The PDK used here is IHP SG13G2 with a modified .lib file: the timing, capacitance and power values were changed, while the .lef, .gds and wire RC files are unchanged. All results below are for the modified .lib, and differ from what the original PDK gives.

===== config.mk =====
export PLATFORM = ihp-sg13g2
export DESIGN_NAME = bus_arb_mux_flat
export DESIGN_NICKNAME = d
export VERILOG_FILES = /design/src/rtl/bus_pkg.sv /design/src/rtl/bus_arb_mux_if.sv /design/src/rtl/bus_prio_enc.sv /design/src/rtl/bus_arb_mux.sv /design/src/flat_wrapper.sv
export SDC_FILE = /design/constraint.sdc
export NUM_CORES = 1
export LEC_CHECK = 0
export BUFFER_PORTS_ARGS = -buffer_cell sg13g2_buf_2
export CAP_MARGIN = 10
export CORE_AREA = 22 22 269 272
export DETAILED_ROUTE_END_ITERATION = 7
export DIE_AREA = 0 0 291 294
export GPL_ROUTABILITY_DRIVEN = 0
export LIB_FILES = /design/modified/sg13g2_stdcell_typ_1p20V_25C.lib
export MAX_ROUTING_LAYER = Metal4
export PLACE_DENSITY = 0.51
export SLEW_MARGIN = 20
export SYNTH_ARGS = -nofsm -noshare
export SYNTH_HDL_FRONTEND = slang
export SYNTH_SLANG_ARGS = --single-unit

===== constraint.sdc =====
create_clock -name clk -period 3.5 [get_ports clk]
set_clock_uncertainty 0.05 [all_clocks]
set_input_delay 0.175 -clock clk [delete_from_list [all_inputs] [get_ports clk]]
set_output_delay 0.175 -clock clk [all_outputs]
set_load 0.005 [all_outputs]

===== src/rtl/bus_pkg.sv =====
// Shared datapath bus definitions: default geometry, source index map and helpers
// used by the bus arbiter/multiplexer and its consumers.
package bus_pkg;

  localparam int BUS_WIDTH = 32;
  localparam int BUS_NSRC  = 24;
  localparam int BUS_SELW  = $clog2(BUS_NSRC);

  // Priority follows index order: R0 wins over everything, C loses to everything.
  typedef enum logic [BUS_SELW-1:0] {
    SRC_R0     = 5'd0,
    SRC_R1     = 5'd1,
    SRC_R2     = 5'd2,
    SRC_R3     = 5'd3,
    SRC_R4     = 5'd4,
    SRC_R5     = 5'd5,
    SRC_R6     = 5'd6,
    SRC_R7     = 5'd7,
    SRC_R8     = 5'd8,
    SRC_R9     = 5'd9,
    SRC_R10    = 5'd10,
    SRC_R11    = 5'd11,
    SRC_R12    = 5'd12,
    SRC_R13    = 5'd13,
    SRC_R14    = 5'd14,
    SRC_R15    = 5'd15,
    SRC_HI     = 5'd16,
    SRC_LO     = 5'd17,
    SRC_ZHI    = 5'd18,
    SRC_ZLO    = 5'd19,
    SRC_PC     = 5'd20,
    SRC_MDR    = 5'd21,
    SRC_INPORT = 5'd22,
    SRC_C      = 5'd23
  } bus_src_t;

  // One-hot drive-enable strobe for a named source.
  function automatic logic [BUS_NSRC-1:0] src_bit(input bus_src_t s);
    logic [BUS_NSRC-1:0] v;
    v    = '0;
    v[s] = 1'b1;
    return v;
  endfunction

endpackage


===== src/rtl/bus_arb_mux_if.sv =====
// Bus-side signal bundle of the arbiter/multiplexer: source words and strobes in,
// registered bus value and conflict status out.
interface bus_arb_mux_if
  import bus_pkg::*;
#(
  parameter int WIDTH = BUS_WIDTH,
  parameter int NSRC  = BUS_NSRC,
  parameter int CNT_W = 8
);
  localparam int SELW = $clog2(NSRC);

  // Strobe semantics: src_out[i] is a request sampled only at the rising edge; there
  // is no ready/back-pressure. bus_valid=1 means bus_out/bus_src carry the word that
  // won arbitration at the previous edge; bus_valid=0 means nobody drove it then.
  logic [NSRC*WIDTH-1:0] src_data;
  logic [NSRC-1:0]       src_out;
  logic                  conflict_clr;
  logic [WIDTH-1:0]      bus_out;
  logic                  bus_valid;
  logic [SELW-1:0]       bus_src;
  logic                  conflict;
  logic                  conflict_sticky;
  logic [CNT_W-1:0]      conflict_cnt;

  modport master (
    output src_data, src_out, conflict_clr,
    input  bus_out, bus_valid, bus_src, conflict, conflict_sticky, conflict_cnt
  );

  modport slave (
    input  src_data, src_out, conflict_clr,
    output bus_out, bus_valid, bus_src, conflict, conflict_sticky, conflict_cnt
  );

endinterface


===== src/rtl/bus_prio_enc.sv =====
// Combinational priority encoder: lowest set request bit wins; also reports
// whether any request is present and whether more than one is.
module bus_prio_enc
  import bus_pkg::*;
#(
  parameter int N    = BUS_NSRC,
  parameter int SELW = $clog2(N)
) (
  input  logic [N-1:0]    req,
  output logic [SELW-1:0] index,
  output logic            any,
  output logic            multi
);

  // Scan from the top down so the lowest set index is the last assignment.
  always_comb begin
    index = '0;
    for (int i = N - 1; i >= 0; i--) begin
      if (req[i]) index = SELW'(i);
    end
  end

  assign any = |req;

  // Clearing the lowest set bit leaves something only if two or more were set.
  assign multi = |(req & (req - N'(1)));

endmodule


===== src/rtl/bus_arb_mux.sv =====
// Registered datapath bus multiplexer: priority-selects one source word per cycle,
// flags and counts multi-driver cycles, and holds or zeroes the bus when idle.
module bus_arb_mux
  import bus_pkg::*;
#(
  parameter int WIDTH     = BUS_WIDTH,
  parameter int NSRC      = BUS_NSRC,
  parameter int SELW      = $clog2(NSRC),
  parameter int HOLD_IDLE = 1,
  parameter int CNT_W     = 8
) (
  input logic          clk,
  input logic          clr,
  bus_arb_mux_if.slave bus
);

  logic [SELW-1:0]  enc_idx;
  logic             enc_any;
  logic             enc_multi;
  logic [WIDTH-1:0] win_word;

  logic [WIDTH-1:0] bus_out_q;
  logic             bus_valid_q;
  logic [SELW-1:0]  bus_src_q;
  logic             conflict_q;
  logic             sticky_q;
  logic [CNT_W-1:0] cnt_q;

  bus_prio_enc #(
    .N    (NSRC),
    .SELW (SELW)
  ) u_enc (
    .req   (bus.src_out),
    .index (enc_idx),
    .any   (enc_any),
    .multi (enc_multi)
  );

  // Winner word select; the encoder only ever produces indices below NSRC.
  always_comb begin
    win_word = '0;
    for (int i = 0; i < NSRC; i++) begin
      if (enc_idx == SELW'(i)) win_word = bus.src_data[i*WIDTH +: WIDTH];
    end
  end

  always_ff @(posedge clk or negedge clr) begin
    if (!clr) begin
      bus_out_q   <= '0;
      bus_valid_q <= 1'b0;
      bus_src_q   <= '0;
      conflict_q  <= 1'b0;
    end else begin
      conflict_q <= enc_multi;
      if (enc_any) begin
        bus_out_q   <= win_word;
        bus_src_q   <= enc_idx;
        bus_valid_q <= 1'b1;
      end else begin
        bus_valid_q <= 1'b0;
        if (HOLD_IDLE == 0) bus_out_q <= '0;
      end
    end
  end

  // A clear coinciding with a conflict restarts tracking at that conflict.
  always_ff @(posedge clk or negedge clr) begin
    if (!clr) begin
      sticky_q <= 1'b0;
      cnt_q    <= '0;
    end else if (bus.conflict_clr) begin
      sticky_q <= enc_multi;
      cnt_q    <= enc_multi ? CNT_W'(1) : '0;
    end else if (enc_multi) begin
      sticky_q <= 1'b1;
      if (!(&cnt_q)) cnt_q <= cnt_q + CNT_W'(1);
    end
  end

  assign bus.bus_out         = bus_out_q;
  assign bus.bus_valid       = bus_valid_q;
  assign bus.bus_src         = bus_src_q;
  assign bus.conflict        = conflict_q;
  assign bus.conflict_sticky = sticky_q;
  assign bus.conflict_cnt    = cnt_q;

endmodule


===== src/flat_wrapper.sv =====
// flat-port wrapper written by rule: the top's interface ports become plain ports
module bus_arb_mux_flat import bus_pkg::*;
#(
  parameter int WIDTH     = BUS_WIDTH,
  parameter int NSRC      = BUS_NSRC,
  parameter int SELW      = $clog2(NSRC),
  parameter int HOLD_IDLE = 1,
  parameter int CNT_W     = 8
)
  (clk, clr, bus_src_data, bus_src_out, bus_conflict_clr, bus_bus_out, bus_bus_valid, bus_bus_src, bus_conflict, bus_conflict_sticky, bus_conflict_cnt);
  bus_arb_mux_if #(.WIDTH(WIDTH), .NSRC(NSRC), .CNT_W(CNT_W)) bus_i ();
  input logic clk;
  input logic clr;
  input wire logic [$bits(bus_i.src_data)-1:0] bus_src_data;
  input wire logic [$bits(bus_i.src_out)-1:0] bus_src_out;
  input wire logic [$bits(bus_i.conflict_clr)-1:0] bus_conflict_clr;
  output wire logic [$bits(bus_i.bus_out)-1:0] bus_bus_out;
  output wire logic [$bits(bus_i.bus_valid)-1:0] bus_bus_valid;
  output wire logic [$bits(bus_i.bus_src)-1:0] bus_bus_src;
  output wire logic [$bits(bus_i.conflict)-1:0] bus_conflict;
  output wire logic [$bits(bus_i.conflict_sticky)-1:0] bus_conflict_sticky;
  output wire logic [$bits(bus_i.conflict_cnt)-1:0] bus_conflict_cnt;
  assign bus_i.src_data = bus_src_data;
  assign bus_i.src_out = bus_src_out;
  assign bus_i.conflict_clr = bus_conflict_clr;
  assign bus_bus_out = bus_i.bus_out;
  assign bus_bus_valid = bus_i.bus_valid;
  assign bus_bus_src = bus_i.bus_src;
  assign bus_conflict = bus_i.conflict;
  assign bus_conflict_sticky = bus_i.conflict_sticky;
  assign bus_conflict_cnt = bus_i.conflict_cnt;
  bus_arb_mux #(.WIDTH(WIDTH), .NSRC(NSRC), .SELW(SELW), .HOLD_IDLE(HOLD_IDLE), .CNT_W(CNT_W)) u_core (.clk(clk), .clr(clr), .bus(bus_i));
endmodule

===== ihp-sg13g2_excerpts/config.mk =====
# From ihp-sg13g2/config.mk (excerpt)
# A value set with ?= is a default, which the design's own settings replace.
export DONT_USE_CELLS += \
sg13g2_lgcp_1 \
sg13g2_sighold \
sg13g2_slgcp_1 \
sg13g2_dfrbp_2
export CORE_MARGIN ?= 17.5
export PLACE_DENSITY ?= 0.65
export MIN_ROUTING_LAYER    ?= Metal2
export MAX_ROUTING_LAYER    ?= Metal5

===== ihp-sg13g2_excerpts/tech.lef =====
# From ihp-sg13g2/lef/sg13g2_tech.lef (excerpt)
LAYER Metal2
  TYPE ROUTING ;
  DIRECTION VERTICAL ;
  PITCH 0.48 ;
  WIDTH 0.20 ;
END Metal2
LAYER Metal3
  TYPE ROUTING ;
  DIRECTION HORIZONTAL ;
  PITCH 0.42 ;
  WIDTH 0.20 ;
END Metal3
LAYER Metal4
  TYPE ROUTING ;
  DIRECTION VERTICAL ;
  PITCH 0.48 ;
  WIDTH 0.20 ;
END Metal4
LAYER Metal5
  TYPE ROUTING ;
  DIRECTION HORIZONTAL ;
  PITCH 0.42 ;
  WIDTH 0.20 ;
END Metal5
# From ihp-sg13g2/lef/sg13g2_stdcell.lef (excerpt)
SITE CoreSite
  CLASS CORE ;
  SIZE 0.48 BY 3.78 ;
END CoreSite

===== ihp-sg13g2_excerpts/setRC.tcl =====
# From ihp-sg13g2/setRC.tcl (excerpt)
# kohm/um and pF/um, for estimates until the routed wires are extracted.
set_layer_rc -layer Metal2 -resistance 2.53519E-03 -capacitance 1.69121E-04
set_layer_rc -layer Metal3 -resistance 1.54329E-03 -capacitance 1.82832E-04
set_layer_rc -layer Metal4 -resistance 6.31424E-04 -capacitance 1.66454E-04
set_layer_rc -layer Metal5 -resistance 6.84051E-04 -capacitance 8.57431E-05
set_wire_rc -signal -resistance 2.07259E-03 -capacitance 1.73072E-04
set_wire_rc -clock -resistance 2.48603E-03 -capacitance 1.44812E-04

===== ihp-sg13g2_excerpts/modified/cells.lib =====
/* modified .lib: these are not the original PDK's values */
/* Excerpt of the modified library that the flow read. It holds, for a selection of cell families,
   the type with the most total area after synthesis of run 1. It also covers part of the worst
   setup path after synthesis of run 1. Delay tables are given for some arcs of that path, cut to
   the rows and columns near its slews and loads. Where several tables fit an arc's edges, the
   slowest sets its delay; tables that set no delay on this path are left out. Further tables are
   examples, with their first few index points only. Other cells, attributes and tables are omitted.
   */
/* /design/modified/sg13g2_stdcell_typ_1p20V_25C.lib (modified) */
library (sg13g2_stdcell_typ_1p20V_25C) {
  delay_model : table_lookup;
  capacitive_load_unit (1,pf);
  leakage_power_unit : "1pW";
  time_unit : "1ns";
  voltage_unit : "1V";
  nom_voltage : 1.2;
  power_lut_template (POWER_7x7ds1) {
    variable_1 : input_transition_time;
    variable_2 : total_output_net_capacitance;
  }
  lu_table_template (TIMING_DELAY_7x7ds1) {
    variable_1 : input_net_transition;
    variable_2 : total_output_net_capacitance;
  }
  power_lut_template (passive_POWER_7x1ds1) {
    variable_1 : input_transition_time;
  }
  cell (sg13g2_a21oi_1) {
    area : 9.072;
    pin (Y) {
      direction : "output";
      function : "!((A1*A2)+B1)";
      timing () {
        related_pin : "A1";
        timing_sense : negative_unate;
        timing_type : combinational;
        cell_fall (TIMING_DELAY_7x7ds1) {
          index_1 ("0.0186, 0.0966");
          index_2 ("0.001, 0.0234");
          values ( \
            "0.0280359, 0.0953367", \
            "0.0487291, 0.125164" \
          );
        }
      }
    }
    pin (A1) {
      direction : "input";
      capacitance : 0.00253169;
      rise_capacitance : 0.00250817;
      fall_capacitance : 0.00255521;
    }
    pin (A2) {
      direction : "input";
      capacitance : 0.00256157;
      rise_capacitance : 0.00260049;
      fall_capacitance : 0.00252265;
    }
    pin (B1) {
      direction : "input";
      capacitance : 0.00241776;
      rise_capacitance : 0.00247699;
      fall_capacitance : 0.00235854;
    }
  }
  cell (sg13g2_a22oi_1) {
    area : 10.8486;
    cell_leakage_power : 193.022;
    pin (Y) {
      direction : "output";
      function : "!((A1*A2)+(B1*B2))";
      internal_power () {
        related_pin : "B2";
        rise_power (POWER_7x7ds1) {
          index_1 ("0.0186, 0.0966");
          index_2 ("0.001, 0.0234");
          values ( \
            "0.00340853, 0.00373039", \
            "0.00305973, 0.00343255" \
          );
        }
      }
    }
    pin (A1) {
      direction : "input";
      capacitance : 0.00260703;
      rise_capacitance : 0.00258768;
      fall_capacitance : 0.00262639;
    }
    pin (A2) {
      direction : "input";
      capacitance : 0.00260038;
      rise_capacitance : 0.00264353;
      fall_capacitance : 0.00255724;
    }
    pin (B1) {
      direction : "input";
      capacitance : 0.00255181;
      rise_capacitance : 0.00266704;
      fall_capacitance : 0.00243659;
    }
    pin (B2) {
      direction : "input";
      capacitance : 0.00253293;
      rise_capacitance : 0.00258618;
      fall_capacitance : 0.00247968;
    }
  }
  cell (sg13g2_and2_1) {
    area : 9.072;
    pin (X) {
      direction : "output";
      function : "(A*B)";
      timing () {
        related_pin : "B";
        timing_sense : positive_unate;
        timing_type : combinational;
        cell_rise (TIMING_DELAY_7x7ds1) {
          index_1 ("0.0966, 0.174, 0.3294");
          index_2 ("0.001, 0.0234, 0.039");
          values ( \
            "0.0977107, 0.164557, 0.206458", \
            "0.117946, 0.185942, 0.227897", \
            "0.147133, 0.217553, 0.259433" \
          );
        }
      }
    }
    pin (A) {
      direction : "input";
      capacitance : 0.00264426;
      rise_capacitance : 0.00264614;
      fall_capacitance : 0.00264237;
    }
    pin (B) {
      direction : "input";
      capacitance : 0.00263756;
      rise_capacitance : 0.00269308;
      fall_capacitance : 0.00258205;
    }
  }
  cell (sg13g2_and4_1) {
    area : 14.5152;
    cell_leakage_power : 250.65;
    pin (X) {
      direction : "output";
      function : "(A*B*C*D)";
      internal_power () {
        related_pin : "D";
        rise_power (POWER_7x7ds1) {
          index_1 ("0.0186, 0.0966, 0.174");
          index_2 ("0.001, 0.0234, 0.039");
          values ( \
            "0.0115321, 0.0118035, 0.0118464", \
            "0.0113078, 0.0116491, 0.0116821", \
            "0.0113024, 0.0115055, 0.0115644" \
          );
        }
      }
    }
    pin (A) {
      direction : "input";
      capacitance : 0.00246456;
      rise_capacitance : 0.00245066;
      fall_capacitance : 0.00247847;
    }
    pin (B) {
      direction : "input";
      capacitance : 0.00259562;
      rise_capacitance : 0.00263147;
      fall_capacitance : 0.00255976;
    }
    pin (C) {
      direction : "input";
      capacitance : 0.00259084;
      rise_capacitance : 0.00263637;
      fall_capacitance : 0.00254531;
    }
    pin (D) {
      direction : "input";
      capacitance : 0.00259912;
      rise_capacitance : 0.00265446;
      fall_capacitance : 0.00254376;
    }
  }
  cell (sg13g2_buf_1) {
    area : 7.2576;
    cell_leakage_power : 296.753;
    pin (X) {
      direction : "output";
      function : "A";
    }
    pin (A) {
      direction : "input";
      capacitance : 0.00276134;
      rise_capacitance : 0.00279713;
      fall_capacitance : 0.00272554;
    }
  }
  cell (sg13g2_buf_4) {
    area : 14.5152;
    pin (X) {
      direction : "output";
      function : "A";
      timing () {
        related_pin : "A";
        timing_sense : positive_unate;
        timing_type : combinational;
        cell_fall (TIMING_DELAY_7x7ds1) {
          index_1 ("0.0186, 0.0966");
          index_2 ("0.001, 0.0936");
          values ( \
            "0.0380912, 0.0772541", \
            "0.0609055, 0.100684" \
          );
        }
      }
    }
    pin (A) {
      direction : "input";
      capacitance : 0.00451662;
      rise_capacitance : 0.00470822;
      fall_capacitance : 0.00432503;
    }
  }
  cell (sg13g2_dfrbpq_1) {
    area : 48.9888;
    cell_leakage_power : 1368.18;
    pin (Q) {
      direction : "output";
      function : "IQ";
      timing () {
        related_pin : "CLK";
        timing_sense : non_unate;
        timing_type : rising_edge;
        cell_rise (TIMING_DELAY_7x7ds1) {
          index_1 ("0.0186, 0.0966");
          index_2 ("0.001, 0.0234, 0.039");
          values ( \
            "0.110982, 0.157305, 0.188059", \
            "0.137657, 0.184388, 0.215225" \
          );
        }
      }
    }
    pin (CLK) {
      direction : "input";
      capacitance : 0.00299125;
      rise_capacitance : 0.0032069;
      fall_capacitance : 0.00273967;
      internal_power () {
        rise_power (passive_POWER_7x1ds1) {
          index_1 ("0.0186, 0.0966");
          values ( \
            "0.0115991, 0.0111935" \
          );
        }
      }
    }
    pin (D) {
      direction : "input";
      capacitance : 0.00153319;
      rise_capacitance : 0.00152229;
      fall_capacitance : 0.0015441;
    }
    pin (RESET_B) {
      direction : "input";
      capacitance : 0.00549359;
      rise_capacitance : 0.00550432;
      fall_capacitance : 0.00548465;
    }
    ff (IQ,IQN) {
      clear : "RESET_B'";
      clocked_on : "CLK";
      next_state : "D";
    }
  }
  cell (sg13g2_inv_1) {
    area : 5.4432;
    cell_leakage_power : 132.307;
    pin (Y) {
      direction : "output";
      function : "!(A)";
    }
    pin (A) {
      direction : "input";
      capacitance : 0.00243733;
      rise_capacitance : 0.00248132;
      fall_capacitance : 0.00239335;
    }
  }
  cell (sg13g2_inv_2) {
    area : 7.2576;
    pin (Y) {
      direction : "output";
      function : "!(A)";
      timing () {
        related_pin : "A";
        timing_sense : negative_unate;
        timing_type : combinational;
        cell_fall (TIMING_DELAY_7x7ds1) {
          index_1 ("0.0186, 0.0966");
          index_2 ("0.001, 0.0468, 0.078");
          values ( \
            "0.0103817, 0.0430001, 0.0636936", \
            "0.0205309, 0.0703494, 0.093024" \
          );
        }
      }
    }
    pin (A) {
      direction : "input";
      capacitance : 0.00482365;
      rise_capacitance : 0.00490994;
      fall_capacitance : 0.00473735;
    }
  }
  cell (sg13g2_mux2_1) {
    area : 18.144;
    cell_leakage_power : 640.481;
    pin (X) {
      direction : "output";
      function : "(!S*A0)+(S*A1)";
      timing () {
        related_pin : "S";
        timing_sense : negative_unate;
        timing_type : combinational;
        when : "(A0 * !A1)";
        cell_rise (TIMING_DELAY_7x7ds1) {
          index_1 ("0.0186, 0.0966, 0.174");
          index_2 ("0.001, 0.0234");
          values ( \
            "0.0878271, 0.140451", \
            "0.113136, 0.165839", \
            "0.128875, 0.181559" \
          );
        }
      }
    }
    pin (A0) {
      direction : "input";
      capacitance : 0.00311422;
      rise_capacitance : 0.00316177;
      fall_capacitance : 0.00306665;
    }
    pin (A1) {
      direction : "input";
      capacitance : 0.00323076;
      rise_capacitance : 0.00327813;
      fall_capacitance : 0.0031834;
    }
    pin (S) {
      direction : "input";
      capacitance : 0.00565635;
      rise_capacitance : 0.00570818;
      fall_capacitance : 0.00560451;
    }
  }
  cell (sg13g2_nand3_1) {
    area : 9.072;
    cell_leakage_power : 237.143;
    pin (Y) {
      direction : "output";
      function : "!(A*B*C)";
      timing () {
        related_pin : "A";
        timing_sense : negative_unate;
        timing_type : combinational;
        cell_rise (TIMING_DELAY_7x7ds1) {
          index_1 ("0.0186, 0.0966, 0.174");
          index_2 ("0.001, 0.0234, 0.039");
          values ( \
            "0.015115, 0.0527384, 0.0782493", \
            "0.0290836, 0.0780971, 0.104428", \
            "0.0360151, 0.0982486, 0.127614" \
          );
        }
      }
    }
    pin (A) {
      direction : "input";
      capacitance : 0.00259179;
      rise_capacitance : 0.00262417;
      fall_capacitance : 0.00255942;
    }
    pin (B) {
      direction : "input";
      capacitance : 0.00270854;
      rise_capacitance : 0.00280342;
      fall_capacitance : 0.00261366;
    }
    pin (C) {
      direction : "input";
      capacitance : 0.00268125;
      rise_capacitance : 0.00279023;
      fall_capacitance : 0.00257228;
    }
  }
  cell (sg13g2_nor4_1) {
    area : 10.8864;
    cell_leakage_power : 206.507;
    pin (Y) {
      direction : "output";
      function : "!(A+B+C+D)";
    }
    pin (A) {
      direction : "input";
      capacitance : 0.00316595;
      rise_capacitance : 0.00312954;
      fall_capacitance : 0.00320236;
    }
    pin (B) {
      direction : "input";
      capacitance : 0.00318318;
      rise_capacitance : 0.0031735;
      fall_capacitance : 0.00319285;
    }
    pin (C) {
      direction : "input";
      capacitance : 0.00315067;
      rise_capacitance : 0.00316534;
      fall_capacitance : 0.00313599;
    }
    pin (D) {
      direction : "input";
      capacitance : 0.00300255;
      rise_capacitance : 0.00309993;
      fall_capacitance : 0.00290517;
    }
  }
  cell (sg13g2_nor4_2) {
    area : 21.7728;
    pin (Y) {
      direction : "output";
      function : "!(A+B+C+D)";
      timing () {
        related_pin : "A";
        timing_sense : negative_unate;
        timing_type : combinational;
        cell_rise (TIMING_DELAY_7x7ds1) {
          index_1 ("0.0186, 0.0966");
          index_2 ("0.001, 0.0468");
          values ( \
            "0.0611622, 0.212363", \
            "0.075163, 0.226666" \
          );
        }
      }
    }
    pin (A) {
      direction : "input";
      capacitance : 0.00610441;
      rise_capacitance : 0.00603389;
      fall_capacitance : 0.00617492;
    }
    pin (B) {
      direction : "input";
      capacitance : 0.00606019;
      rise_capacitance : 0.0060418;
      fall_capacitance : 0.00607857;
    }
    pin (C) {
      direction : "input";
      capacitance : 0.00601238;
      rise_capacitance : 0.00604216;
      fall_capacitance : 0.00598261;
    }
    pin (D) {
      direction : "input";
      capacitance : 0.00586601;
      rise_capacitance : 0.0060618;
      fall_capacitance : 0.00567022;
    }
  }
  cell (sg13g2_o21ai_1) {
    area : 9.072;
    cell_leakage_power : 233.018;
    pin (Y) {
      direction : "output";
      function : "!((A1+A2)*B1)";
      timing () {
        related_pin : "A1";
        timing_sense : negative_unate;
        timing_type : combinational;
        cell_rise (TIMING_DELAY_7x7ds1) {
          index_1 ("0.0186, 0.0966, 0.174");
          index_2 ("0.001, 0.0234");
          values ( \
            "0.0347576, 0.116286", \
            "0.0495811, 0.133137", \
            "0.0592197, 0.147558" \
          );
        }
      }
    }
    pin (A1) {
      direction : "input";
      capacitance : 0.00293325;
      rise_capacitance : 0.00301384;
      fall_capacitance : 0.00285266;
    }
    pin (A2) {
      direction : "input";
      capacitance : 0.00290632;
      rise_capacitance : 0.00306896;
      fall_capacitance : 0.00274368;
    }
    pin (B1) {
      direction : "input";
      capacitance : 0.00279238;
      rise_capacitance : 0.00287067;
      fall_capacitance : 0.00271409;
    }
  }
  cell (sg13g2_or4_1) {
    area : 14.5152;
    cell_leakage_power : 168.788;
    pin (X) {
      direction : "output";
      function : "(A+B+C+D)";
      timing () {
        related_pin : "A";
        timing_sense : positive_unate;
        timing_type : combinational;
        cell_fall (TIMING_DELAY_7x7ds1) {
          index_1 ("0.0186, 0.0966, 0.174");
          index_2 ("0.001, 0.0234");
          values ( \
            "0.136017, 0.199503", \
            "0.155132, 0.218603", \
            "0.168921, 0.232849" \
          );
        }
      }
    }
    pin (A) {
      direction : "input";
      capacitance : 0.002769;
      rise_capacitance : 0.00278309;
      fall_capacitance : 0.00275491;
    }
    pin (B) {
      direction : "input";
      capacitance : 0.00267195;
      rise_capacitance : 0.00270951;
      fall_capacitance : 0.0026344;
    }
    pin (C) {
      direction : "input";
      capacitance : 0.0026369;
      rise_capacitance : 0.00269145;
      fall_capacitance : 0.00258236;
    }
    pin (D) {
      direction : "input";
      capacitance : 0.00254905;
      rise_capacitance : 0.00266063;
      fall_capacitance : 0.00243747;
    }
  }
  cell (sg13g2_xnor2_1) {
    area : 14.5152;
    cell_leakage_power : 362.267;
    pin (Y) {
      direction : "output";
      function : "!(A^B)";
      timing () {
        related_pin : "A";
        timing_sense : non_unate;
        timing_type : combinational;
        cell_rise (TIMING_DELAY_7x7ds1) {
          index_1 ("0.0186, 0.0966");
          index_2 ("0.001, 0.0234");
          values ( \
            "0.0386212, 0.132355", \
            "0.0581758, 0.155194" \
          );
        }
      }
    }
    pin (A) {
      direction : "input";
      capacitance : 0.00624019;
      rise_capacitance : 0.00627703;
      fall_capacitance : 0.00620335;
    }
    pin (B) {
      direction : "input";
      capacitance : 0.00564802;
      rise_capacitance : 0.00567167;
      fall_capacitance : 0.00562438;
    }
  }
}

(results with the modified .lib)
# --- Yosys cells after proc, flatten, opt, wreduce, memory -nomap -nowiden ---
# Index checks and enable logic that the tools add are counted.
# W data, S select, Z words.
op_classes:
  n_addsub: 2
  mul: 0
  div_mod_pow: 0
  order_cmp: 0
  n_eq_ne: 24
  shift: 0
  mux: 55
  n_bitwise: 1
  n_reduce_logical: 6
ops:
  columns: ["cell", "count"]
  rows:
  - ["$mux W32", 24]
  - ["$mux W5", 24]
  - ["$reduce_or A24 Y1", 2]
  - ["$eq A5 B4 Y1 const B", 8]
  - ["$eq A5 B5 Y1 const B", 8]
  - ["$and A24 B24 Y24", 1]
  - ["$mux W8", 3]
  - ["$sub A24 B1 Y24 const B", 1]
  - ["$eq A5 B3 Y1 const B", 4]
  - ["$eq A5 B2 Y1 const B", 2]
  - ["$add A8 B1 Y8 const B", 1]
  - ["$reduce_and A8 Y1", 1]
  - ["$eq A5 B1 Y1 const B", 1]
  - ["$logic_not A5 Y1", 1]
  - ["$mux W1", 4]
  - ["$ne A2 B2 Y1 const B", 1]
  - ["$reduce_and A2 Y1", 1]
  - ["$reduce_bool A2 Y1", 1]
word_totals:
  regBits: 48
  latchBits: 0
  mem_bits_rw: 0
  romBits: 0
  wordCells: 94
  memories: 0

# --- Logic depth before layout (Yosys ltp) ---
# Gate-level depths: netlist of run 1.
logic_depth:
  ltp_word: 49
  depth_mapped: 14
  ltp_nobuf: 9

# --- Cells and area by module ---
# From an unflattened synthesis of run 1, not the netlist that was laid out.
hier_totals:
  cells_unflattened: 1135
  area_unflattened_um2: 13512.7
modules_own_cells:
  columns: ["mod", "instances", "cells_each", "area_per_inst_um2"]
  rows:
  - ["bus_arb_mux", 1, 1043, 12625.7]
  - ["bus_prio_enc", 1, 92, 887.1]

# --- Worst setup path before layout of run 1 ---
# Ideal clock, no wire load.
synth_path:
  path_type: "input to register"
  startpoint: "input bus_src_out[6]"
  endpoint: "register u_core.cnt_q[1], in the netlist u_core.bus.conflict_cnt[1]"
  arrival_time_ps: 1158
  t_required_ps: 3368
  path_slack_ps: 2210
  cell_stages: 11
  cell_sequence: "buf_8 -> or4_1 -> buf_4 -> nor4_2 -> and2_1 -> a21oi_1 -> nor4_2 -> and2_1 -> inv_2 -> and3_2 -> mux2_1"
synth_between:
  elab_chain_len: 5
synth_lines:
  columns: ["item", "line", "source"]
  rows:
  - ["start: declaration", "flat_wrapper.sv:15", "input wire logic [$bits(bus_i.src_out)-1:0] bus_src_out;"]
  - ["$sub A24 B1 Y24", "bus_prio_enc.sv:26", "assign multi = |(req & (req - N'(1)));"]
  - ["$and A24 B24 Y24 *", "bus_prio_enc.sv:26", null]
  - ["$reduce_or A24 Y1 *", "bus_prio_enc.sv:26", null]
  - ["named net u_core.enc_multi", "bus_arb_mux.sv:19", "logic enc_multi;"]
  - ["$reduce_bool A2 Y1 (no source line) *", null, null]
  - ["$reduce_and A2 Y1 (no source line) *", null, null]
  - ["end signal: assignment", "bus_arb_mux.sv:73", "cnt_q <= enc_multi ? CNT_W'(1) : '0;"]
  - ["end signal: assignment", "bus_arb_mux.sv:76", "if (!(&cnt_q)) cnt_q <= cnt_q + CNT_W'(1);"]
  - ["end: declaration", "bus_arb_mux.sv:27", "logic [CNT_W-1:0] cnt_q;"]
# The timed path passes the listed nets; every way through them passes the cells marked *.
# A chain may end at the register's enable or synchronous reset.

# --- Worst setup path in the final report of run 1 ---
layout_path:
  startpoint: "input bus_src_out[3]"
  endpoint: "register u_core.bus_out_q[6], in the netlist u_core.bus.bus_out[6]"
layout_between:
  elab_chain_len: 29
  word_cells_on_any_way: 53
layout_lines:
  columns: ["item", "line", "source"]
  rows:
  - ["$mux W5 (4 in series)", "bus_prio_enc.sv:19", "if (req[i]) index = SELW'(i);"]
  - ["$logic_not A5 Y1", "bus_arb_mux.sv:43", "if (enc_idx == SELW'(i)) win_word = bus.src_data[i*WIDTH +: WIDTH];"]
  - ["$mux W32 (24 in series)", "bus_arb_mux.sv:43", null]
  - ["end signal: assignment", "bus_arb_mux.sv:56", "bus_out_q <= win_word;"]
  - ["end: declaration", "bus_arb_mux.sv:22", "logic [WIDTH-1:0] bus_out_q;"]
# Several ways; a longest one is shown, not always the timed one.

# --- Use of the excerpt's cells after synthesis of run 1 ---
synth_cells_by_type:
  columns: ["cell_type", "count", "total_area_um2"]
  rows:
  - ["dfrbpq_1", 48, 2351.5]
  - ["a22oi_1", 209, 2267.4]
  - ["and4_1", 78, 1132.2]
  - ["nand3_1", 113, 1025.1]
  - ["buf_1", 112, 812.9]
  - ["mux2_1", 35, 635.0]
  - ["and2_1", 59, 535.2]
  - ["a21oi_1", 54, 489.9]
  - ["inv_1", 74, 402.8]
  - ["o21ai_1", 41, 372.0]
  - ["nor4_1", 24, 261.3]
  - ["or4_1", 10, 145.2]
  - ["nor4_2", 4, 87.1]
  - ["buf_4", 4, 58.1]
  - ["xnor2_1", 4, 58.1]
  - ["inv_2", 1, 7.3]
  - ["other types (15)", 420, 4318.3]
  - ["all cells", 1290, 14959.1]

# --- Worst setup path after synthesis of run 1, arc by arc ---
# Ideal clock, no wire load.
synth_path_start:
  path_type: "input to register"
  input_arrival_ns: 0.1750
synth_arcs:
  columns: ["cell_type", "pins", "edge_in_out", "in_slew_ns", "load_pF", "arc_delay_ns", "t_out_ns"]
  rows:
  - ["buf_8", "A->X", "fall->fall", 0.0000, 0.0286, 0.0390, 0.2140]
  - ["or4_1", "A->X", "fall->fall", 0.0156, 0.0043, 0.1447, 0.3587]
  - ["buf_4", "A->X", "fall->fall", 0.0338, 0.0347, 0.0568, 0.4155]
  - ["nor4_2", "B->Y", "fall->rise", 0.0252, 0.0262, 0.1430, 0.5585]
  - ["and2_1", "B->X", "rise->rise", 0.1527, 0.0050, 0.1245, 0.6830]
  - ["a21oi_1", "A1->Y", "rise->fall", 0.0358, 0.0062, 0.0486, 0.7316]
  - ["nor4_2", "A->Y", "fall->rise", 0.0433, 0.0157, 0.1141, 0.8458]
  - ["and2_1", "B->X", "rise->rise", 0.1060, 0.0075, 0.1196, 0.9654]
  - ["inv_2", "A->Y", "rise->fall", 0.0449, 0.0063, 0.0182, 0.9836]
  - ["and3_2", "B->X", "fall->fall", 0.0123, 0.0082, 0.0820, 1.0656]
  - ["mux2_1", "S->X", "fall->rise", 0.0291, 0.0015, 0.0925, 1.1580]
synth_path_end:
  arrival_time_ns: 1.1580
  t_required_ns: 3.3678
  path_slack_ns: 2.2098

(results with the modified .lib)
==> impl_metrics.toml, run 1 <==
[grt]
grt_pass1_wl_um = 168000
grt_max_degree = 9
first_global_vias = 15600
antenna_found_initial = 1
grt_overflow = 0
grt_util_all_layers_pct = 26.8

[floorplan]
coreArea_um2 = 60600
io_pins = 843
well_tap_count = 0
die_h_um = 294
die_w_um = 291
rows = 65
die_area_um2 = 85600
start_util_pct = 24.7

[routing]
drt_iter0_drc = 2085
drt_wl_total_um = 132000
vias = 16100
wl_per_cell_um = 61.1
first_pass_iters = 6
ant_nets = 0
route.detailed.drc = 0
viasPerCell = 7.46

[worst_setup_path]
startpoint_type = "input pin"
crit_required_ps = 3480
cpMaxStageDelayCell = "nor3_1"
end_kind = "register"
path_common_cell = "buf_1"
critical-path-top-delay-family = "simple AND/OR/NAND/NOR gates"
crit_type = "in -> reg"
crit_buf_inv = 4
slowest_delay_ps = 410
arrival_ps = 1900
crit_chain = "buf_2, buf_1, or4_1, nor3_1, buf_1, and2_1, buf_1, a221oi_1, and4_1, a22oi_1"
crit_fanout = 8

[clock_network]
clock_latency_ps = 110
clk_pin_slew_ps = 20
htreeDepth = 3
cts_resized = 0
clock_sinks = 48
cts_setup_buffers = 0
cts_buffer_depth = 2
clockRootBuffer = "buf_8"
cts_buffers = 9
cts_tree = "done"
cts_hold_buf = 0

[timing]
finalCritPeriodShare_pct = 55.1
slew_headroom_pct = 71.4
tns_ps = 0
rsz0062_at_grt = "no"
hold_viol = 0
drv_fanout = 0
worst_pin_slew_ps = 718
min_period_ps = 1930
setup_viol = 0
slew_violations = 0
max_freq_ghz = 0.518

[worst_hold_path]
hold_class = "in -> reg"

[power]
pwr_density_cell_nw_per_um2 = 84.5
p_leak_uw = 5.21
total_power_uw = 1930
peakVddDrop_v = 0.0102

[logic_synthesis]
syn-num-nets = 2085
synth_top_area_share_pct = 15.7
synth_cell_types = 31
ys_warn_count = 1
postSynthCellCount = 1290
avgSynthCellArea_um2 = 11.6
ys_seq_area_share_pct = 15.7
syn_area_um2 = 15000
synth_area_leader_cell = "dfrbpq_1"
synth_ff_type = "dfrbpq_1"
yosys_register_bits = 48
synth.area.top_cells = "dfrbpq_1 16%, a22oi_1 15%, a221oi_1 8.6%"

[finish]
syn_to_final_growth_pct = 52.7
fin_nets = 2956
finalCoreUtilization_pct = 37.7
drive_gt1_share_pct = 39.7
num-fill-cells = 4274

[run_status]
status = "completed"

[place]
post-dp-hpwl_um = 117000
placement.io_buffers = 842

[job]
maxCapViolations = 0
-- synthesized netlist by cell type (28+ instances only) --
master	instances
a22oi_1	209
nand2_1	119
nand3_1	113
buf_1	112
a221oi_1	89
and4_1	78
inv_1	74
and2_1	59
a21oi_1	54
dfrbpq_1	48
o21ai_1	41
and3_1	37
mux2_1	35
nor2_1	34
buf_2	29
nand4_1	28
-- metal layers --
metal | routed length (µm) | part of all wire, % | track usage (%) | up-vias
Metal1 | - | - | - | 6767
Metal2 | 54900 | 42 | 43.3 | 8112
Metal3 | 66100 | 50 | 34.5 | 1234
Metal4 | 11000 | 8.3 | 0.423 | 0
Metal5 | 0 | 0 | - | -
-- final cells by class --
class	count	area (µm²)	share of cell area (%)
Inverter	75	410	1.79
Timing Repair Buffer	1006	8830	38.6
Multi-Input combinational cell	1021	11000	48.3
Sequential cell	48	2350	10.3
Antenna cell	1	5.44	0.0238
Clock buffer	9	212	0.929
-- cells in the final DEF (no fill, tap or decap) --
cell / n
a21oi_1: 54
or4_1: 10
nor3_1: 24
dfrbpq_1: 48
a22oi_1: 209
inv_2: 1
a221oi_1: 89
or2_1: 15
o21ai_1: 41
antennanp: 1
nor4_2: 4
nand4_1: 28
and2_1: 59
nand2_1: 119
nor4_1: 24
buf_8: 9
nand2b_1: 7
mux2_1: 35
and3_2: 1
xnor2_1: 4
buf_1: 164
and3_1: 37
nor2b_1: 9
and4_1: 78
inv_1: 74
nor2_1: 34
buf_2: 842
nand3b_1: 2
a21o_1: 23
nand3_1: 113
or3_1: 2
-- sequential cells by signal, indices dropped and copies added (netlist names) --
| signal | flops |
|---|---|
| u_core.bus.conflict_cnt | 8 |
| u_core.bus.bus_src | 5 |
| u_core.bus.conflict_sticky | 1 |
| u_core.bus.bus_valid | 1 |
| u_core.bus.bus_out | 32 |
| u_core.bus.conflict | 1 |
-- logic make-up (layout without fill, tap and decap cells) --
| logic type | after synthesis | count (layout) | share of synthesized area (%) |
|---|---|---|---|
| and+or+nand+nor | 566 | 566 | 37.7 |
| AOI/OAI and AO/OA | 416 | 416 | 31.5 |
| buffers and inverters | 221 | 1090 | 10.5 |
| DFF | 48 | 48 | 15.7 |
| muxes | 35 | 35 | 4.25 |
| xor gates and xnor gates | 4 | 4 | 0.388 |
| other | 0 | 1 | 0 |
-- final timing paths --
kind,start,end,slack [ps],cells after the start
max,bus_src_out[3],u_core.bus.bus_out[6],1570,10
min,bus_conflict_clr,u_core.bus.conflict_cnt[5],120,2
max reg2reg,u_core.bus.conflict_cnt[1],u_core.bus.conflict_cnt[1],2520,6
min reg2reg,u_core.bus.bus_src[4],u_core.bus.bus_src[4],140,2
max in group asynchronous,clr,u_core.bus.conflict_cnt[2],2560,5
min in group asynchronous,clr,u_core.bus.bus_out[26],180,1
-- metrics by stage --
step                      hold WS, ps  area (µm²)  cells  worst slack [ps]
after floorplan                   133       15000   1290              2210
after global placement            140       22600   2150              1540
after detailed placement          140       22600   2150              1470
after CTS                        96.8       22900   2159              1610
after global routing             95.7       22900   2160              1500
final                             120       22900   2160              1570
-- power by group --
| group | internal [µW] | switching [µW] | total (µW) |
|---|---|---|---|
| combinational | 321 | 379 | 701 |
| clock | 154 | 213 | 371 |
| sequential | 838 | 22.9 | 861 |
Power figures use the tool's default switching activity.
==> inputs of run 2 (changes only) <==
--- a/config.mk
+++ b/config.mk
@@ -7,9 +7,9 @@
 export LEC_CHECK = 0
 export BUFFER_PORTS_ARGS = -buffer_cell sg13g2_buf_2
 export CAP_MARGIN = 10
-export CORE_AREA = 22 22 269 272
+export CORE_AREA = 22 22 270 273
 export DETAILED_ROUTE_END_ITERATION = 7
-export DIE_AREA = 0 0 291 294
+export DIE_AREA = 0 0 292 295
 export GPL_ROUTABILITY_DRIVEN = 0
 export LIB_FILES = /design/modified/sg13g2_stdcell_typ_1p20V_25C.lib
 export MAX_ROUTING_LAYER = Metal4
==> constraint.sdc (replaced) <==
create_clock -name clk -period 1.85 [get_ports clk]
set_clock_uncertainty 0.05 [all_clocks]
set_input_delay 0.0925 -clock clk [delete_from_list [all_inputs] [get_ports clk]]
set_output_delay 0.0925 -clock clk [all_outputs]
set_load 0.005 [all_outputs]
(results with the modified .lib)
==> impl_metrics.toml, run 2 (synthesized netlist as in run 1, its figures left out) <==
[floorplan]
die_h_um = 295
rows = 66
coreArea_um2 = 61800
io_pins = 843
die_area_um2 = 86100
well_tap_count = 0
die_w_um = 292
start_util_pct = 24.2

[clock_network]
htreeDepth = 3
cts_setup_buffers = 0
clockRootBuffer = "buf_8"
clk_pin_slew_ps = 20
clock_sinks = 48
clock_latency_ps = 110
cts_resized = 0
cts_buffers = 9
cts_tree = "done"
cts_hold_buf = 0
cts_buffer_depth = 2

[timing]
drv_fanout = 0
finalCritPeriodShare_pct = 89.1
slew_headroom_pct = 76.3
rsz0062_at_grt = "no"
min_period_ps = 1650
max_freq_ghz = 0.607
hold_viol = 0
setup_viol = 0
worst_pin_slew_ps = 593
slew_violations = 0
tns_ps = 0

[finish]
antenna_cells = 0
syn_to_final_growth_pct = 55.6
fin_nets = 3008
mostFrequentLayoutCell = "buf_2"
drive_gt1_share_pct = 39.8
seq_area_um2 = 2350
multi_input_area_um2 = 11000
stdcell_count = 2211
largest_register_ffs = 32
final_cell_mix = "863 x buf_2, 209 x a22oi_1, 193 x buf_1, 119 x nand2_1, 113 x nand3_1"
num-fill-cells = 4410

[worst_setup_path]
startpoint_type = "input pin"
r2r-end = "u_core.bus.conflict_cnt[1]"
crit_type = "in -> reg"
end_kind = "register"
reg2reg_slack_ps = 880
worstReg2RegStart = "u_core.bus.conflict_cnt[1]"
reg2reg_depth = 6
arrival_ps = 1630
crit_fanout = 8
crit_required_ps = 1830

[grt]
first_global_vias = 15700
grt_max_degree = 9
antenna_found_initial = 0
grt_pass1_wl_um = 166000
grt_overflow = 0
grt_util_all_layers_pct = 26.4

[power]
pwr_density_cell_nw_per_um2 = 156
total_power_uw = 3640
p_leak_uw = 5.31
peakVddDrop_v = 0.00472

[place]
post-dp-hpwl_um = 117000
place_inst = 2202
placement.io_buffers = 842

[routing]
viasPerCell = 7.29
drt_wl_total_um = 131000
drt_iter0_drc = 2212
wl_per_cell_um = 59.4
ant_nets = 0
route.detailed.drc = 0
vias = 16100
first_pass_iters = 7

[run_status]
status = "completed"

[worst_hold_path]
min_from = "bus_conflict_clr"
hold_depth = 2
hold_class = "in -> reg"
min_to = "u_core.bus.conflict_cnt[3]"

[job]
maxCapViolations = 0
-- run 2: worst max-delay path by stage --
stage | to | slack (ps) | from
2_1_floorplan | u_core.bus.conflict_cnt[1] | 640 | bus_src_out[6]
3_5_place_dp | u_core.bus.bus_out[9] | 100 | bus_src_out[1]
4_1_cts | u_core.bus.bus_out[9] | 250 | bus_src_out[1]
6_report | u_core.bus.bus_out[9] | 200 | bus_src_out[1]
3_3_place_gp | u_core.bus.bus_out[11] | 130 | bus_src_out[1]
5_1_grt | u_core.bus.bus_out[11] | 130 | bus_src_out[1]
-- run 2: metrics by stage --
step | area (µm²) | hold slack (ps) | worst slack, ps | util [%]
floorplan | 15000 | 111 | 642 | -
CTS | 23300 | 14.4 | 245 | 37.7
global route | 23300 | 17.0 | 129 | 37.7
global placement | 23100 | 140 | 126 | 37.3
finish | 23300 | 36.0 | 201 | 37.7
detailed placement | 23100 | 144 | 99.6 | 37.3
-- run 2: layout make-up --
cell class	instances	area share, %
sequential	48	10.1
timing repair buffer	1058	39.8
clock buffer	9	0.912
inverter	75	1.76
multi-input combinational	1021	47.4
-- run 2: critical path: stages --
cell and delay, ps:
buf_2 60, buf_1 100, nor4_2 170, buf_1 80, nand4_1 100, nor2_1 240
buf_1 130, buf_1 150, buf_1 140, a22oi_1 70, o21ai_1 30, a221oi_1 80
and4_1 120, a22oi_1 60
-- run 2: power by group --
part,internal (µW),switching [µW]
Clock,290,368
Sequential,1590,52.6
Combinational,614,727
-- run 2: metal layers --
layer	global-route usage [%]	wire length, µm	vias up
Metal1	-	-	6865
Metal2	41.9	55000	8041
Metal3	33.7	65500	1204
Metal4	1.28	10900	0
Metal5	-	0	-
==> inputs of run 3 (changes only) <==
--- a/config.mk
+++ b/config.mk
@@ -7,9 +7,9 @@
 export LEC_CHECK = 0
 export BUFFER_PORTS_ARGS = -buffer_cell sg13g2_buf_2
 export CAP_MARGIN = 10
-export CORE_AREA = 22 22 270 273
+export CORE_AREA = 22 22 269 272
 export DETAILED_ROUTE_END_ITERATION = 7
-export DIE_AREA = 0 0 292 295
+export DIE_AREA = 0 0 291 294
 export GPL_ROUTABILITY_DRIVEN = 0
 export LIB_FILES = /design/modified/sg13g2_stdcell_typ_1p20V_25C.lib
 export MAX_ROUTING_LAYER = Metal4
==> constraint.sdc (replaced) <==
create_clock -name clk -period 2 [get_ports clk]
set_clock_uncertainty 0.05 [all_clocks]
set_input_delay 0.1 -clock clk [delete_from_list [all_inputs] [get_ports clk]]
set_output_delay 0.1 -clock clk [all_outputs]
set_load 0.005 [all_outputs]
(results with the modified .lib)
==> impl_metrics.toml, run 3 (synthesized netlist as in run 1, its figures left out) <==
[run_status]
status = "completed"

[worst_setup_path]
reg2reg_slack_ps = 1030
r2r-end = "u_core.bus.conflict_cnt[1]"
crit_chain = "buf_2, buf_1, nor2_1, nand2_1, and2_1, buf_1, and2_1, nor3_1, buf_1, buf_2, nand2_1, and4_1, a22oi_1"
startpoint_type = "input pin"
crit_cells = 13
reg2reg_depth = 6
crit_fanout = 8
worstReg2RegStart = "u_core.bus.conflict_cnt[1]"
end_kind = "register"
slowest_delay_ps = 480
critical-path-top-delay-family = "simple AND/OR/NAND/NOR gates"
cpMaxStageDelayCell = "nor3_1"
crit_required_ps = 1980
crit_buf_inv = 5
crit_type = "in -> reg"
arrival_ps = 1680
startpoint = "bus_src_out[3]"
path_common_cell = "buf_1"
endpoint = "u_core.bus.bus_out[13]"

[floorplan]
coreArea_um2 = 60600
die_area_um2 = 85600
start_util_pct = 24.7
well_tap_count = 0
io_pins = 843
die_w_um = 291
die_h_um = 294
rows = 65

[timing]
max_freq_ghz = 0.587
setup_viol = 0
min_period_ps = 1700
finalCritPeriodShare_pct = 85.2
worst_hold_slack_ps = 41.5
worst_pin_slew_ps = 591
rsz0062_at_grt = "no"
drv_fanout = 0
slew_violations = 0
hold_viol = 0
tns_ps = 0
slew_headroom_pct = 76.4

[routing]
drt_wl_total_um = 132000
viasPerCell = 7.35
first_pass_iters = 5
ant_nets = 0
drt_iter0_drc = 2000
wl_per_cell_um = 60.0
route.detailed.drc = 0
vias = 16200

[clock_network]
clk_pin_slew_ps = 20
cts_buffer_depth = 2
clockRootBuffer = "buf_8"
cts_resized = 0
cts_setup_buffers = 0
cts_tree = "done"
cts_buffers = 9
htreeDepth = 3
clock_sinks = 48
clock_latency_ps = 120
cts_hold_buf = 0

[finish]
final_cell_mix = "867 x buf_2, 209 x a22oi_1, 175 x buf_1, 119 x nand2_1, 113 x nand3_1"
fin_nets = 2997
num-fill-cells = 4350
drive_gt1_share_pct = 40.3
mostFrequentLayoutCell = "buf_2"
finalCoreUtilization_pct = 38.3
antenna_cells = 0
fin_area_um2 = 23200
syn_to_final_growth_pct = 55.3
largest_register_ffs = 32

[place]
placed_area_um2 = 23000
placement.io_buffers = 842
post-dp-hpwl_um = 117000

[power]
p_leak_uw = 5.14
total_power_uw = 3360
peakVddDrop_v = 0.00388
pwr_density_cell_nw_per_um2 = 145

[grt]
grt_overflow = 0
first_global_vias = 15600
antenna_found_initial = 0
grt_pass1_wl_um = 168000
grt_max_degree = 9
grt_util_all_layers_pct = 26.8

[job]
maxCapViolations = 0

[worst_hold_path]
hold_class = "in -> reg"
run 3: per-stage QoR:
stage,cells,setup slack (ps)
final,2200,296
after CTS,2200,324
after floorplan,1290,785
after global placement,2191,206
after detailed placement,2191,195
after global routing,2200,193
run 3: worst min-delay path by stage:
stage	to	cells after the start	start	slack (ps)
2_1_floorplan	u_core.bus.bus_out[0]	0	clr	120
3_3_place_gp	u_core.bus.bus_src[4]	2	u_core.bus.bus_src[4]	140
3_5_place_dp	u_core.bus.bus_src[4]	2	u_core.bus.bus_src[4]	140
4_1_cts	u_core.bus.conflict_cnt[5]	2	bus_conflict_clr	20
5_1_grt	u_core.bus.conflict_cnt[2]	2	bus_conflict_clr	20
6_report	u_core.bus.conflict_cnt[2]	2	bus_conflict_clr	40
run 3: power breakdown:
group          switching, µW  internal (µW)
sequential              38.9           1470
combinational            668            568
clock                    345            268
run 3: area by class of cell:
cell class | instances | area, µm² | share of cell area, %
flip-flops and latches | 48 | 2350 | 10.1
repair buffers | 1047 | 9220 | 39.7
clock buffers | 9 | 212 | 0.913
inverters | 75 | 410 | 1.76
multi-input cells | 1021 | 11000 | 47.5
run 3: per-layer routing:
| metal | track usage [%] | wire, µm | up-vias |
|---|---|---|---|
| Metal3 | 34.1 | 65800 | 1197 |
| Metal4 | 0.825 | 11000 | 0 |
| Metal5 | - | 0 | - |
| Metal1 | - | - | 6847 |
| Metal2 | 43.2 | 55200 | 8117 |
